==> src/rtl/imem_fetch_ctrl.sv <==
// Instruction fetch sequencer: owns the PC, reads instruction memory and registers
// the returned word for decode, with stall, redirect/flush, halt and misalignment fault.
module imem_fetch_ctrl #(
    parameter int unsigned INS_ADDRESS = 9,
    parameter int unsigned INS_W       = 32,
    parameter int unsigned CNT_W       = 16
) (
    input  logic                   clk,
    input  logic                   reset,
    output logic [INS_ADDRESS-1:0] imem_ra,
    input  logic [INS_W-1:0]       imem_rd,
    input  logic                   stall,
    input  logic                   redirect_valid,
    input  logic [INS_ADDRESS-1:0] redirect_target,
    input  logic                   halt_req,
    input  logic                   resume,
    output logic [INS_W-1:0]       inst,
    output logic [INS_ADDRESS-1:0] inst_pc,
    output logic                   inst_valid,
    output logic                   fault,
    output logic [CNT_W-1:0]       fetch_count
);

    typedef enum logic [1:0] {
        StResetWait = 2'd0,
        StRun       = 2'd1,
        StHalt      = 2'd2,
        StFault     = 2'd3
    } state_e;

    state_e                 state_q, state_d;
    logic [INS_ADDRESS-1:0] pc_q, pc_d;
    logic [INS_W-1:0]       inst_q, inst_d;
    logic [INS_ADDRESS-1:0] inst_pc_q, inst_pc_d;
    logic                   inst_valid_q, inst_valid_d;
    logic                   fault_q, fault_d;
    logic [CNT_W-1:0]       cnt_q, cnt_d;
    logic                   tgt_aligned;

    assign tgt_aligned = (redirect_target[1:0] == 2'b00);

    always_ff @(posedge clk) begin
        if (reset) begin
            state_q      <= StResetWait;
            pc_q         <= '0;
            inst_q       <= '0;
            inst_pc_q    <= '0;
            inst_valid_q <= 1'b0;
            fault_q      <= 1'b0;
            cnt_q        <= '0;
        end else begin
            state_q      <= state_d;
            pc_q         <= pc_d;
            inst_q       <= inst_d;
            inst_pc_q    <= inst_pc_d;
            inst_valid_q <= inst_valid_d;
            fault_q      <= fault_d;
            cnt_q        <= cnt_d;
        end
    end

    always_comb begin
        state_d      = state_q;
        pc_d         = pc_q;
        inst_d       = inst_q;
        inst_pc_d    = inst_pc_q;
        inst_valid_d = inst_valid_q;
        fault_d      = fault_q;
        cnt_d        = cnt_q;

        unique case (state_q)
            StResetWait: begin
                inst_valid_d = 1'b0;
                state_d      = StRun;
            end
            StRun: begin
                if (redirect_valid) begin
                    // Redirect beats stall: the flush must not be lost behind a held pipe.
                    inst_valid_d = 1'b0;
                    if (tgt_aligned) begin
                        pc_d = redirect_target;
                    end else begin
                        fault_d = 1'b1;
                        state_d = StFault;
                    end
                end else if (halt_req) begin
                    inst_valid_d = 1'b0;
                    state_d      = StHalt;
                end else if (!stall) begin
                    inst_d       = imem_rd;
                    inst_pc_d    = pc_q;
                    inst_valid_d = 1'b1;
                    pc_d         = pc_q + INS_ADDRESS'(4);
                    if (cnt_q != {CNT_W{1'b1}}) begin
                        cnt_d = cnt_q + CNT_W'(1);
                    end
                end
            end
            StHalt: begin
                inst_valid_d = 1'b0;
                // A redirect while halted only retargets (or faults); halt is kept.
                if (redirect_valid) begin
                    if (tgt_aligned) begin
                        pc_d = redirect_target;
                    end else begin
                        fault_d = 1'b1;
                    end
                end else if (resume) begin
                    state_d = StRun;
                end
            end
            StFault: begin
                inst_valid_d = 1'b0;
            end
            default: begin
                state_d = StFault;
            end
        endcase
    end

    assign imem_ra     = pc_q;
    assign inst        = inst_q;
    assign inst_pc     = inst_pc_q;
    assign inst_valid  = inst_valid_q;
    assign fault       = fault_q;
    assign fetch_count = cnt_q;

endmodule

==> config.mk <==
export PLATFORM = asap7
export DESIGN_NAME = imem_fetch_ctrl
export DESIGN_NICKNAME = d
export VERILOG_FILES = /design/src/rtl/imem_fetch_ctrl.sv
export SDC_FILE = /design/constraint.sdc
export NUM_CORES = 1
export LEC_CHECK = 0
export BUFFER_PORTS_ARGS = -buffer_cell BUFx2_ASAP7_75t_R
export CAP_MARGIN = 20
export CELL_PAD_IN_SITES_DETAIL_PLACEMENT = 1
export CELL_PAD_IN_SITES_GLOBAL_PLACEMENT = 1
export CORE_MARGIN = 1
export CORE_UTILIZATION = 43
export CORNER = TC
export CTS_CLUSTER_SIZE = 8
export DETAILED_ROUTE_END_ITERATION = 7
export HOLD_SLACK_MARGIN = 2.0
export PLACE_DENSITY_LB_ADDON = 0.1
export SETUP_SLACK_MARGIN = 40.0
export SLEW_MARGIN = 20
export SYNTH_ARGS = -nofsm -noshare
export SYNTH_HDL_FRONTEND = slang
export SYNTH_SLANG_ARGS = --single-unit
==> constraint.sdc <==
# times in ps, capacitances in fF
create_clock -name clk -period 690 [get_ports clk]
set_input_delay 138 -clock clk [delete_from_list [all_inputs] [get_ports clk]]
set_output_delay 138 -clock clk [all_outputs]
set_load 2 [all_outputs]
; ---- Yosys cells after proc, flatten, opt, wreduce, memory -nomap -nowiden
; Index checks and enable logic that the tools add are counted.
; W data, S select, Z words.
[op_classes]
reduce_logical = 11
addsub = 2
bitwise = 4
eq_ne = 12
mux = 16
[op_table]
columns = cell, n
row1 = $mux W9, 5
row2 = $pmux W9 S2, 1
row3 = $add A16 B1 Y16 const B, 1
row4 = $ne A16 B16 Y1 const B, 1
row5 = $ne A3 B3 Y1 const B, 4
row6 = $mux W2, 5
row7 = $reduce_and A5 Y1, 2
row8 = $add A9 B3 Y9 const B, 1
row9 = $reduce_and A4 Y1, 2
row10 = $ne A2 B2 Y1 const B, 3
row11 = $pmux W2 S3, 1
row12 = $eq A2 B2 Y1 const B, 2
row13 = $logic_not A2 Y1, 2
row14 = $ne A4 B4 Y1 const B, 1
row15 = $not A1 Y1, 4
row16 = $mux W1, 3
row17 = $reduce_and A3 Y1, 1
row18 = $reduce_bool A3 Y1, 1
row19 = $reduce_or A3 Y1, 1
row20 = $eq A2 B1 Y1 const B, 1
row21 = $pmux W1 S2, 1
row22 = $reduce_bool A2 Y1, 1
row23 = $reduce_or A2 Y1, 1
[word_totals]
register_bits = 70
word_cells = 52

; ---- Logic depth before layout (Yosys ltp)
; Gate-level depths: netlist of run 1.
[depth]
ltp_word = 5
depth_mapped = 7

; ---- Worst setup path after synthesis of run 1
; No wires, ideal clock.
[synth_timing]
path_type = input to register
start = input port redirect_valid
end = register cnt_q[15], in the netlist fetch_count[15]
setup_slack_ps = 344.8
setup_time_ps = 20.3
stages = 6
arrival_time_ps = 324.9
cell_sequence = BUFx6f -> OR5x1 -> BUFx2 -> OR5x1 -> OA21x2 -> NOR2x2
[synth_via]
elab_chain_len = 2
[synth_rtl]
columns = element, line
row1 = start: declaration, 13  ; input logic redirect_valid,
row2 = $not A1 Y1 (no source line), -
row3 = $reduce_and A5 Y1 (no source line), -
row4 = end signal: assignment, 58  ; cnt_q <= cnt_d;
row5 = end: declaration, 37  ; logic [CNT_W-1:0] cnt_q, cnt_d;
; No other way between the ends.
; A chain may end at the register's enable or synchronous reset.

; ---- Final worst setup path of run 1
[layout_timing]
start = input port redirect_valid
end = register cnt_q[5], in the netlist fetch_count[5]
; The elaborated chain is that of the path after synthesis.

==> metrics.log, run 1 <==
[metrics] status: completed
[metrics] WL M3: about 430 µm
[metrics] setup repair after global routing missed its margin: false
[metrics] Wirelength per Cell: 1.79 µm
[metrics] setup TNS: 0 ps
[metrics] leakage: 56.8 nW
[metrics] fraction of the mapped netlist area in adder cells: 0%
[metrics] mapped cell area: roughly 46 µm²
[metrics] final global-route overflow total: 0
[metrics] hold-critical path depth: 1
[metrics] post-route core utilization: between 50% and 60%
[metrics] top sig layer: M5
[metrics] arrival time of the worst setup path: between 400 and 500 ps
[metrics] Worst Path Required: between 700 and 800 ps
[metrics] end of the worst register-to-register path: fetch_count[5]$_SDFFE_PP0P_
[metrics] wl on M2: roughly 430 µm
[metrics] maximum frequency from static timing analysis: 2840 MHz
[metrics] source-to-sink clock delay at the later pin of the worst-skew pair: between 60 and 70 ps
[metrics] row cnt: 38
[metrics] via count of the first global-routing pass: approximately 3400
[metrics] total setup violations reported at the end of the flow: 0
[metrics] num ports: 115
[metrics] htree depth: 3
[metrics] Inserted Diodes: 0
[metrics] maximum resistive drop on vdd: 1.62 mV
[metrics] register bit total from synthesis: 70
[metrics] count of max-cap constraint violations: 0
[metrics] Core Footprint: 106 µm²
[metrics] Die Area: between 150 and 200 µm²
[metrics] post-synthesis instance total: 360
[metrics] routed via count: roughly 3500
[metrics] number of non-filler instances in the completed layout: 551
[metrics] count of clock tree sinks: 70
[metrics] quantity of gates resized following cts: 0
[metrics] drc violations: 0
[metrics] weighted congestion reported at the end of routability-driven placement: roughly 0.53
[metrics] hold worst-path end: imem_ra[0]$_SDFFE_PP0P_
[metrics] clock tree from TritonCTS: done
[metrics] most common cell after layout, fill and taps aside: BUFx2_ASAP7_75t_R
[metrics] antenna viol nets, final: 0
[metrics] fraction of layout cells with a size suffix above 1: 51.6%
[metrics] count of endpoints failing hold in the final timing report: 0
[metrics] startpoint type of the worst setup path: input port
[metrics] Final nets: ~520
[metrics] start point of the worst min-delay path: imem_ra[0]$_SDFFE_PP0P_
[metrics] total wire length: about 990 µm
[metrics] Critical Setup Path Class: in -> reg
[metrics] global routing usage summed across all routing layers: under 10%
[metrics] proportion of synthesized chip area in sequential cells: between 40% and 50%
[metrics] sum of internal, switching and leakage power: 0.000242 W
[metrics] reg-to-reg slack, setup: around 350 ps
[metrics] Initial Utilization: a little over two fifths
[metrics] skew final: 6.91 ps
[metrics] post-placement worst setup slack: around 270 ps
[metrics] clock-pin slew reported for the worst setup and hold paths after clock tree synthesis: 33 ps
[metrics] portion of the clock cycle consumed by the worst path in the final layout: about half
[metrics] post-synth net total: 407
[metrics] First DRT Iteration DRCs: 68
[metrics] total setup buffers inserted after CTS: 0
[metrics] number of vias per cell after detailed routing: ~6.3
[metrics] post-synthesis share of cell area spent on and, or, nand and nor gates: about a fifth
[metrics] most used cells in the layout excluding fill and tap cells: BUFx2_ASAP7_75t_R (123), INVx1_ASAP7_75t_R (76), DFFHQNx1_ASAP7_75t_R (70)
[metrics] number of buffers inserted during clock tree synthesis: 9
[metrics] Cells after DPL: approximately 540
[metrics] Yosys Warn Count: 1
[metrics] worst reg2reg path startpoint: state_q[1]$_SDFFE_PP0P_
[metrics] parity-gate share of the synthesized area counting xor and xnor cells: 2.85%
[metrics] post-synthesis compound-gate area fraction: approximately 21%
[metrics] # hold bufs at CTS: 0
[metrics] final worst path period need: 352 ps
[metrics] Max Slew Vio Count: 0
[metrics] height of the die: approximately 12 µm
[metrics] Pwr Density: 4220 nW/µm²
[metrics] Root Driver: BUFx2_ASAP7_75t_R
[metrics] maximum number of pins on one net before global-route repair: between 40 and 50
[metrics] wire length of the first global-routing pass: 1.57 mm
[metrics] total length of routed M4 wires: approximately 78 µm
[metrics] horizontal die dimension: between 10 and 15 µm
[metrics] HP Class: reg -> reg
[metrics] worst-case headroom to the max-slew limit: 63.2%
[metrics] FF-to-FF path depth: 6
[metrics] Bufs on Longest Clock Path: 2
[metrics] first-pass iteration count of the detailed router: 3
[metrics] dominant combinational cell family by area after synthesis: compound AO/OA/AOI/OAI gates
[metrics] Critical Path Sink Type: register
[metrics] Tightest Pin Transition: between 100 and 150 ps
[metrics] final critical-path setup slack: about 340 ps
[metrics] post-synthesis cell type count: 31
[metrics] CP max FO: 38
[metrics] layout-stage area growth over the synthesis result: 24.2%
[metrics] Post-Syn Area per Cell: ~0.13 µm²
[metrics] sum of net half-perimeters after detailed placement: between 700 and 800 µm
[metrics] Port-buffer cells: about 110
## worst max-delay path, stage by stage
cell and delay [ps]:
BUFx2_ASAP7_75t_R 25, OR5x1_ASAP7_75t_R 88, BUFx3_ASAP7_75t_R 67, OA21x2_ASAP7_75t_R 41
OR3x1_ASAP7_75t_R 29, INVx1_ASAP7_75t_R 9
## synthesized netlist by cell type
| cell type | n | share of area, % |
|---|---|---|
| BUFx3_ASAP7_75t_R | 3 | 0.57 |
| OR4x1_ASAP7_75t_R | 6 | 1.3 |
| OR2x2_ASAP7_75t_R | 36 | 6.8 |
| INVx1_ASAP7_75t_R | 76 | 7.2 |
| AO31x2_ASAP7_75t_R | 1 | 0.51 |
| XNOR2x1_ASAP7_75t_R | 2 | 0.76 |
| BUFx2_ASAP7_75t_R | 13 | 2.1 |
| NOR2x1_ASAP7_75t_R | 12 | 2.3 |
| AND2x2_ASAP7_75t_R | 10 | 1.9 |
| AO21x1_ASAP7_75t_R | 7 | 1.3 |
| AO32x1_ASAP7_75t_R | 4 | 1.0 |
| AND2x4_ASAP7_75t_R | 1 | 0.32 |
| NOR3x1_ASAP7_75t_R | 2 | 0.70 |
| NOR2x2_ASAP7_75t_R | 1 | 0.32 |
| AOI221x1_ASAP7_75t_R | 1 | 0.44 |
| OA211x2_ASAP7_75t_R | 47 | 12 |
| XNOR2x2_ASAP7_75t_R | 5 | 1.7 |
| BUFx6f_ASAP7_75t_R | 2 | 0.63 |
| OR3x1_ASAP7_75t_R | 6 | 1.1 |
| AO22x1_ASAP7_75t_R | 1 | 0.28 |
| AOI21x1_ASAP7_75t_R | 4 | 1.0 |
| AND3x1_ASAP7_75t_R | 7 | 1.3 |
| OAI21x1_ASAP7_75t_R | 4 | 1.0 |
| OA21x2_ASAP7_75t_R | 10 | 2.2 |
| AND4x1_ASAP7_75t_R | 5 | 1.1 |
| AO221x1_ASAP7_75t_R | 2 | 0.63 |
| NAND2x1_ASAP7_75t_R | 14 | 2.7 |
| XOR2x2_ASAP7_75t_R | 1 | 0.35 |
| DFFHQNx1_ASAP7_75t_R | 70 | 44 |
| AOI211x1_ASAP7_75t_R | 3 | 1.1 |
| OR5x1_ASAP7_75t_R | 4 | 1.0 |
## power breakdown
group,leakage (nW),switching [W],internal (W)
registers,15.4,0.00000229,0.000124
clock network,2.32,0.0000415,0.0000464
logic,39.0,0.0000134,0.0000137
## cell families (layout without fill, tap and decap cells)
| logic type | count (synthesis) | in the layout |
|---|---|---|
| buffers and inverters | 94 | 209 |
| AOI/OAI and AO/OA | 84 | 84 |
| DFF | 70 | 70 |
| xor gates and xnor gates | 8 | 8 |
| and+or+nand+nor | 104 | 104 |
## per-stage QoR
step                area [µm²]  hold slack, ps
CTS                       57.3            54.6
global placement          55.4            54.4
global route              57.3            57.9
detailed placement        55.4            54.9
finish                    57.3            54.3
floorplan                 46.1            52.4
## worst max-delay path by stage
| stage | startpoint | end | slack, ps | cells past startpoint |
|---|---|---|---|---|
| floorplan | redirect_valid | fetch_count[15]$_SDFFE_PP0P_ | 345 | 6 |
| global placement | redirect_valid | fetch_count[5]$_SDFFE_PP0P_ | 269 | 6 |
| detailed placement | redirect_valid | fetch_count[5]$_SDFFE_PP0P_ | 266 | 6 |
| CTS | redirect_valid | fetch_count[5]$_SDFFE_PP0P_ | 337 | 6 |
| global route | state_q[1]$_SDFFE_PP0P_ | fetch_count[5]$_SDFFE_PP0P_ | 335 | 6 |
| finish | redirect_valid | fetch_count[5]$_SDFFE_PP0P_ | 338 | 6 |
## flip-flops by register name (all words and copies together), names as in the netlist
signal and flops:
state_q 2, fault 1, imem_ra 9, inst_valid 1
inst_pc 9, fetch_count 16, inst 32
## final cells by class
cell class,instances,area [µm²]
flip-flops and latches,70,20.4
well taps,76,2.22
multi-input cells,196,20.8
repair buffers,117,8.57
clock buffers,16,1.88
inverters,76,3.32
fillers,804,48.6
## routing by layer
metal,global-route usage [%],up-vias
M4,3.02,69
M7,0,-
M3,14.7,186
M2,18.2,1822
M1,-,1406
M5,3.45,0
M6,0,0
No activity file was read; power rests on OpenSTA's default activity.
==> run 2: changes to the inputs <==
--- a/config.mk
+++ b/config.mk
@@ -10,7 +10,7 @@
 export CELL_PAD_IN_SITES_DETAIL_PLACEMENT = 1
 export CELL_PAD_IN_SITES_GLOBAL_PLACEMENT = 1
 export CORE_MARGIN = 1
-export CORE_UTILIZATION = 43
+export CORE_UTILIZATION = 40
 export CORNER = TC
 export CTS_CLUSTER_SIZE = 8
 export DETAILED_ROUTE_END_ITERATION = 7
==> constraint.sdc (replaced) <==
# times in ps, capacitances in fF
create_clock -name clk -period 350 [get_ports clk]
set_input_delay 70 -clock clk [delete_from_list [all_inputs] [get_ports clk]]
set_output_delay 70 -clock clk [all_outputs]
set_load 2 [all_outputs]
==> run 2 against run 1 <==
Effect of this change:
- first-iteration DRC count increased by 25%
- total power increased by 92%
- clock skew down 3.3 ps
- die area is 6.3% higher
- combinational power is 99% higher
- worst setup slack lost 280 ps
- clock power increased by 82%
- core utilization decreased by 3.3 points
- sequential power up 97%
- final cell count increased by 0.36%
- global-route usage is 0.089 points lower
- cell area fell by 0.13%
==> metrics.log, run 2 (same netlist as run 1, synthesis figures left out) <==
[metrics] Root Driver: BUFx4_ASAP7_75t_R
[metrics] maximum frequency from static timing analysis: between 3000 and 4000 MHz
[metrics] clock tree from TritonCTS: done
[metrics] source-to-sink clock delay at the later pin of the worst-skew pair: ~60 ps
[metrics] final worst path period need: between 200 and 300 ps
[metrics] via count of the first global-routing pass: between 3000 and 4000
[metrics] # hold bufs at CTS: 0
[metrics] htree depth: 3
[metrics] Final nets: between 500 and 600
[metrics] skew final: 3.63 ps
[metrics] Bufs on Longest Clock Path: 2
[metrics] maximum number of pins on one net before global-route repair: 59
[metrics] global routing usage summed across all routing layers: between 7 and 8%
[metrics] first-pass iteration count of the detailed router: 3
[metrics] sum of net half-perimeters after detailed placement: 764 µm
[metrics] number of non-filler instances in the completed layout: around 550
[metrics] Worst Path Required: 406 ps
[metrics] Die Area: 162 µm²
[metrics] WHS: between 30 and 40 ps
[metrics] Core Footprint: around 110 µm²
[metrics] Inserted Diodes: 0
[metrics] antenna viol nets, final: 0
[metrics] total setup buffers inserted after CTS: 0
[metrics] First DRT Iteration DRCs: between 80 and 90
[metrics] setup repair after global routing missed its margin: false
[metrics] Critical Path, Cell by Cell: INVx1 > OR5x1 > BUFx6f > OR2x2 > OA211x2
[metrics] drc violations: 0
[metrics] worst-case headroom to the max-slew limit: between 50% and 60%
[metrics] setup TNS: 0 ps
[metrics] Wirelength per Cell: 1.86 µm
[metrics] fraction of layout cells with a size suffix above 1: a little over 50%
[metrics] layout-stage area growth over the synthesis result: 24.1%
[metrics] total setup violations reported at the end of the flow: 0
[metrics] quantity of gates resized following cts: 0
[metrics] Critical Path Sink Type: register
[metrics] flip-flop count of the largest register, all copies and words added: 32
[metrics] maximum resistive drop on vdd: 3.66 mV
[metrics] cell class contributing the biggest share of worst-path delay: simple AND/OR/NAND/NOR gates
[metrics] num ports: around 120
[metrics] height of the die: 12.7 µm
[metrics] portion of the clock cycle consumed by the worst path in the final layout: 83.4%
[metrics] Max Slew Vio Count: 0
[metrics] count of endpoints failing hold in the final timing report: 0
[metrics] row cnt: 39
[metrics] post-route core utilization: 50.8%
[metrics] Pwr Density: between 8000 and 9000 nW/µm²
[metrics] leakage: 56.7 nW
[metrics] number of vias per cell after detailed routing: between 6 and 7
[metrics] Cells after DPL: approximately 540
[metrics] weighted congestion reported at the end of routability-driven placement: around 0.52
[metrics] most common cell after layout, fill and taps aside: BUFx2_ASAP7_75t_R
[metrics] horizontal die dimension: roughly 13 µm
[metrics] Tightest Pin Transition: around 150 ps
[metrics] arrival time of the worst setup path: roughly 350 ps
[metrics] CP peak stage delay: ~72 ps
[metrics] count of max-cap constraint violations: 0
[metrics] Port-buffer cells: between 100 and 150
[metrics] Initial Utilization: a little over 40%
[metrics] CP max FO: 47
[metrics] number of buffers inserted during clock tree synthesis: 9
[metrics] wire length of the first global-routing pass: approximately 1.7 mm
[metrics] Critical Setup Path Class: reg -> reg
[metrics] clock-pin slew reported for the worst setup and hold paths after clock tree synthesis: approximately 21 ps
[metrics] total wire length: slightly above 1 mm
[metrics] startpoint type of the worst setup path: register
[metrics] count of clock tree sinks: 70
[metrics] final global-route overflow total: 0
[metrics] CP max-delay cell: DFFHQNx1_ASAP7_75t_R
[metrics] routed via count: between 3000 and 4000
[metrics] most used cells in the layout excluding fill and tap cells: BUFx2_ASAP7_75t_R (115), INVx1_ASAP7_75t_R (76), DFFHQNx1_ASAP7_75t_R (70)
[metrics] HP Class: in -> reg
[metrics] status: completed
[metrics] Crit path buffers/inverters: 2
[run 2: cell types whose count changed in the layout (fill, tap and decap cells not counted)]
cell / before / now
BUFx2_ASAP7_75t_R: 123 / 115
BUFx4_ASAP7_75t_R: 0 / 9
BUFx24_ASAP7_75t_R: 1 / 0
INVx3_ASAP7_75t_R: 0 / 2
BUFx4f_ASAP7_75t_R: 5 / 3
BUFx6f_ASAP7_75t_R: 0 / 1
BUFx3_ASAP7_75t_R: 3 / 2
[run 2: area by class of cell]
cell class	count	area, µm²
clock buffers	14	1.55
clock inverters	2	0.146
fillers	811	55.4
inverters	76	3.32
multi-input cells	196	20.8
flip-flops and latches	70	20.4
well taps	78	2.27
repair buffers	117	8.63
[run 2: path summary, 6_finish.rpt]
kind,startpoint,end,slack (ps),cells past startpoint
max,state_q[1]$_SDFFE_PP0P_,inst[22]$_SDFFE_PP0P_,58,5
min,stall,inst_valid$_SDFFE_PP0P_,35,3
max reg2reg,state_q[1]$_SDFFE_PP0P_,inst[22]$_SDFFE_PP0P_,58,5
min reg2reg,imem_ra[0]$_SDFFE_PP0P_,imem_ra[0]$_SDFFE_PP0P_,56,1
[run 2: through the flow]
stage               total power, W  worst slack [ps]  cell area (µm²)
finish                    0.000464              58.2             57.2
floorplan                 0.000295              72.8             46.1
global route              0.000479              50.4             57.2
detailed placement        0.000314              47.9             55.5
global placement          0.000314              51.1             55.5
CTS                       0.000468              63.5             57.2
[run 2: where the power goes]
group / leakage [nW] / switching, W / internal, W / total, W
logic: 39.2 / 0.0000267 / 0.0000271 / 0.0000538
clock network: 2.01 / 0.0000818 / 0.0000786 / 0.000160
registers: 15.4 / 0.00000445 / 0.000246 / 0.000250
[run 2: worst min-delay path: stages]
cell	delay [ps]
BUFx2_ASAP7_75t_R	16
NAND2x1_ASAP7_75t_R	8
AND4x1_ASAP7_75t_R	17
[run 2: metal layers]
metal | vias up | routed length [µm] | global-route usage [%]
M2 | 1826 | 463 | 19.1
M5 | 0 | 45 | 3.25
M1 | 1406 | - | -
M6 | 0 | 0 | 0
M3 | 200 | 457 | 14.4
M4 | 72 | 65 | 2.20
M7 | - | 0 | 0
==> run 3: changes to the inputs <==
==> constraint.sdc (replaced) <==
# times in ps, capacitances in fF
create_clock -name clk -period 290 [get_ports clk]
set_input_delay 58 -clock clk [delete_from_list [all_inputs] [get_ports clk]]
set_output_delay 58 -clock clk [all_outputs]
set_load 2 [all_outputs]
==> run 3 against run 2 <==
Effect of this change:
- highest routed layer unchanged
- routed wire length rose by 4.2%
- total power up 34%
- via count grew 6.6%
==> metrics.log, run 3 (same netlist as run 1, synthesis figures left out) <==
[metrics] status: completed
[metrics] most used cells in the layout excluding fill and tap cells: BUFx2_ASAP7_75t_R (110), INVx1_ASAP7_75t_R (71), DFFHQNx1_ASAP7_75t_R (70)
[metrics] clock tree from TritonCTS: done
[metrics] Inserted Diodes: 0
[metrics] Initial Utilization: roughly two fifths
[metrics] layout-stage area growth over the synthesis result: 33.1%
[metrics] num ports: between 100 and 150
[metrics] count of endpoints failing hold in the final timing report: 0
[metrics] Worst Path Required: 341 ps
[metrics] startpoint type of the worst setup path: register
[metrics] Bufs on Longest Clock Path: 2
[metrics] weighted congestion reported at the end of routability-driven placement: roughly 0.54
[metrics] first-pass iteration count of the detailed router: 2
[metrics] drc violations: 0
[metrics] worst-case headroom to the max-slew limit: 75.1%
[metrics] skew final: between 4 and 5 ps
[metrics] portion of the clock cycle consumed by the worst path in the final layout: between 80% and 90%
[metrics] source-to-sink clock delay at the later pin of the worst-skew pair: between 60 and 70 ps
[metrics] post-placement worst setup slack: about 4.8 ps
[metrics] Critical Path Sink Type: register
[metrics] FF-to-FF path depth: 5
[metrics] setup TNS: 0 ps
[metrics] clock-pin slew reported for the worst setup and hold paths after clock tree synthesis: between 20 and 25 ps
[metrics] horizontal die dimension: around 13 µm
[metrics] height of the die: approximately 13 µm
[metrics] Core Footprint: between 100 and 150 µm²
[metrics] count of max-cap constraint violations: 0
[metrics] First DRT Iteration DRCs: 82
[metrics] flip-flop count of the largest register, all copies and words added: 32
[metrics] count of clock tree sinks: 70
[metrics] most common cell after layout, fill and taps aside: BUFx2_ASAP7_75t_R
[metrics] total setup violations reported at the end of the flow: 0
[metrics] HP Class: in -> reg
[metrics] maximum frequency from static timing analysis: 3930 MHz
[metrics] antenna viol nets, final: 0
[metrics] final worst path period need: 254 ps
[metrics] wire length of the first global-routing pass: roughly 1.7 mm
[metrics] number of non-filler instances in the completed layout: slightly below 600
[metrics] Tightest Pin Transition: between 70 and 80 ps
[metrics] Critical Setup Path Class: reg -> reg
[metrics] arrival time of the worst setup path: 305 ps
[metrics] Root Driver: BUFx4_ASAP7_75t_R
[metrics] fraction of layout cells with a size suffix above 1: a little under three fifths
[metrics] row cnt: 39
[metrics] number of buffers inserted during clock tree synthesis: 9
[metrics] Wirelength per Cell: approximately 1.8 µm
[metrics] Pwr Density: approximately 10000 nW/µm²
[metrics] Port-buffer cells: 114
[metrics] # hold bufs at CTS: 0
[metrics] via count of the first global-routing pass: approximately 3600
[metrics] maximum number of pins on one net before global-route repair: 36
[metrics] leakage: approximately 66 nW
[metrics] sum of internal, switching and leakage power: roughly 0.00062 W
[metrics] fillcell total: between 800 and 900
[metrics] total wire length: 1.07 mm
[metrics] Die Area: ~160 µm²
[metrics] htree depth: 3
[metrics] sum of net half-perimeters after detailed placement: between 700 and 800 µm
[metrics] global routing usage summed across all routing layers: 8.03%
[metrics] setup repair after global routing missed its margin: true
[metrics] hold-critical path depth: 3
[metrics] maximum resistive drop on vdd: 5.05 mV
[metrics] final global-route overflow total: 0
[metrics] Final nets: 553
[metrics] routed via count: 3735
[metrics] post-route core utilization: between 50% and 60%
[metrics] CP max FO: 4
[metrics] number of vias per cell after detailed routing: about 6.3
[metrics] Max Slew Vio Count: 0
[metrics] final critical-path setup slack: 35.8 ps
[metrics] Cells after DPL: between 500 and 600
==> run 3: cell count changes in the layout (fill, tap and decap cells not counted), sizes merged <==
cell  previous run  this run
BUF            131       167
==> run 3: cell type report <==
type | count | area, µm² | share of cell area, %
multi-input cells | 196 | 20.9 | 34.0
flip-flops and latches | 70 | 20.4 | 33.3
repair buffers | 153 | 12.0 | 19.6
inverters | 76 | 3.40 | 5.54
well taps | 78 | 2.27 | 3.71
clock buffers | 14 | 2.14 | 3.50
clock inverters | 2 | 0.175 | 0.285
==> run 3: power by group <==
part            total, W  internal, W  switching [W]
clock           0.000253     0.000146       0.000106
combinational  0.0000690    0.0000354      0.0000336
sequential      0.000301     0.000296     0.00000442
total           0.000623     0.000478       0.000144
==> run 3: per-stage QoR <==
step,cell area (µm²),hold slack [ps]
CTS,60.4,20.0
floorplan,46.2,52.4
detailed placement,56.6,55.4
finish,61.3,21.3
global route,61.3,18.1
global placement,56.6,54.7
==> run 3: repair_timing <==
action / in CTS / in global routing
setup buffers: 15 / 8
gates cloned: 1 / 0
resized for setup: 5 / 11
pin swaps: 9 / 12
endpoints found under the setup margin: 26 / 45
==> run 3: path summary, 6_finish.rpt <==
kind / slack, ps / endpoint / from
setup / recovery: 36 / fetch_count[3]$_SDFFE_PP0P_ / fetch_count[9]$_SDFFE_PP0P_
hold / removal: 21 / inst_valid$_SDFFE_PP0P_ / stall
setup reg to reg: 36 / fetch_count[3]$_SDFFE_PP0P_ / fetch_count[9]$_SDFFE_PP0P_
hold reg to reg: 55 / imem_ra[0]$_SDFFE_PP0P_ / imem_ra[0]$_SDFFE_PP0P_
==> run 3: per-layer routing <==
metal  global-route usage (%)  routed length (µm)  up-vias
M3                       14.5                 468      216
M6                          0                   0        0
M4                       2.59                  94       62
M7                          0                   0        -
M5                       3.15                  43        0
M2                       19.3                 467     1979
M1                          -                   -     1478
==> run 3: worst max-delay path: stages, from the launching register on <==
cell,delay [ps]
DFFHQNx1_ASAP7_75t_R,65
OR4x1_ASAP7_75t_R,45
OR3x1_ASAP7_75t_R,40
OA211x2_ASAP7_75t_R,41
XNOR2x2_ASAP7_75t_R,31
AND2x2_ASAP7_75t_R,19
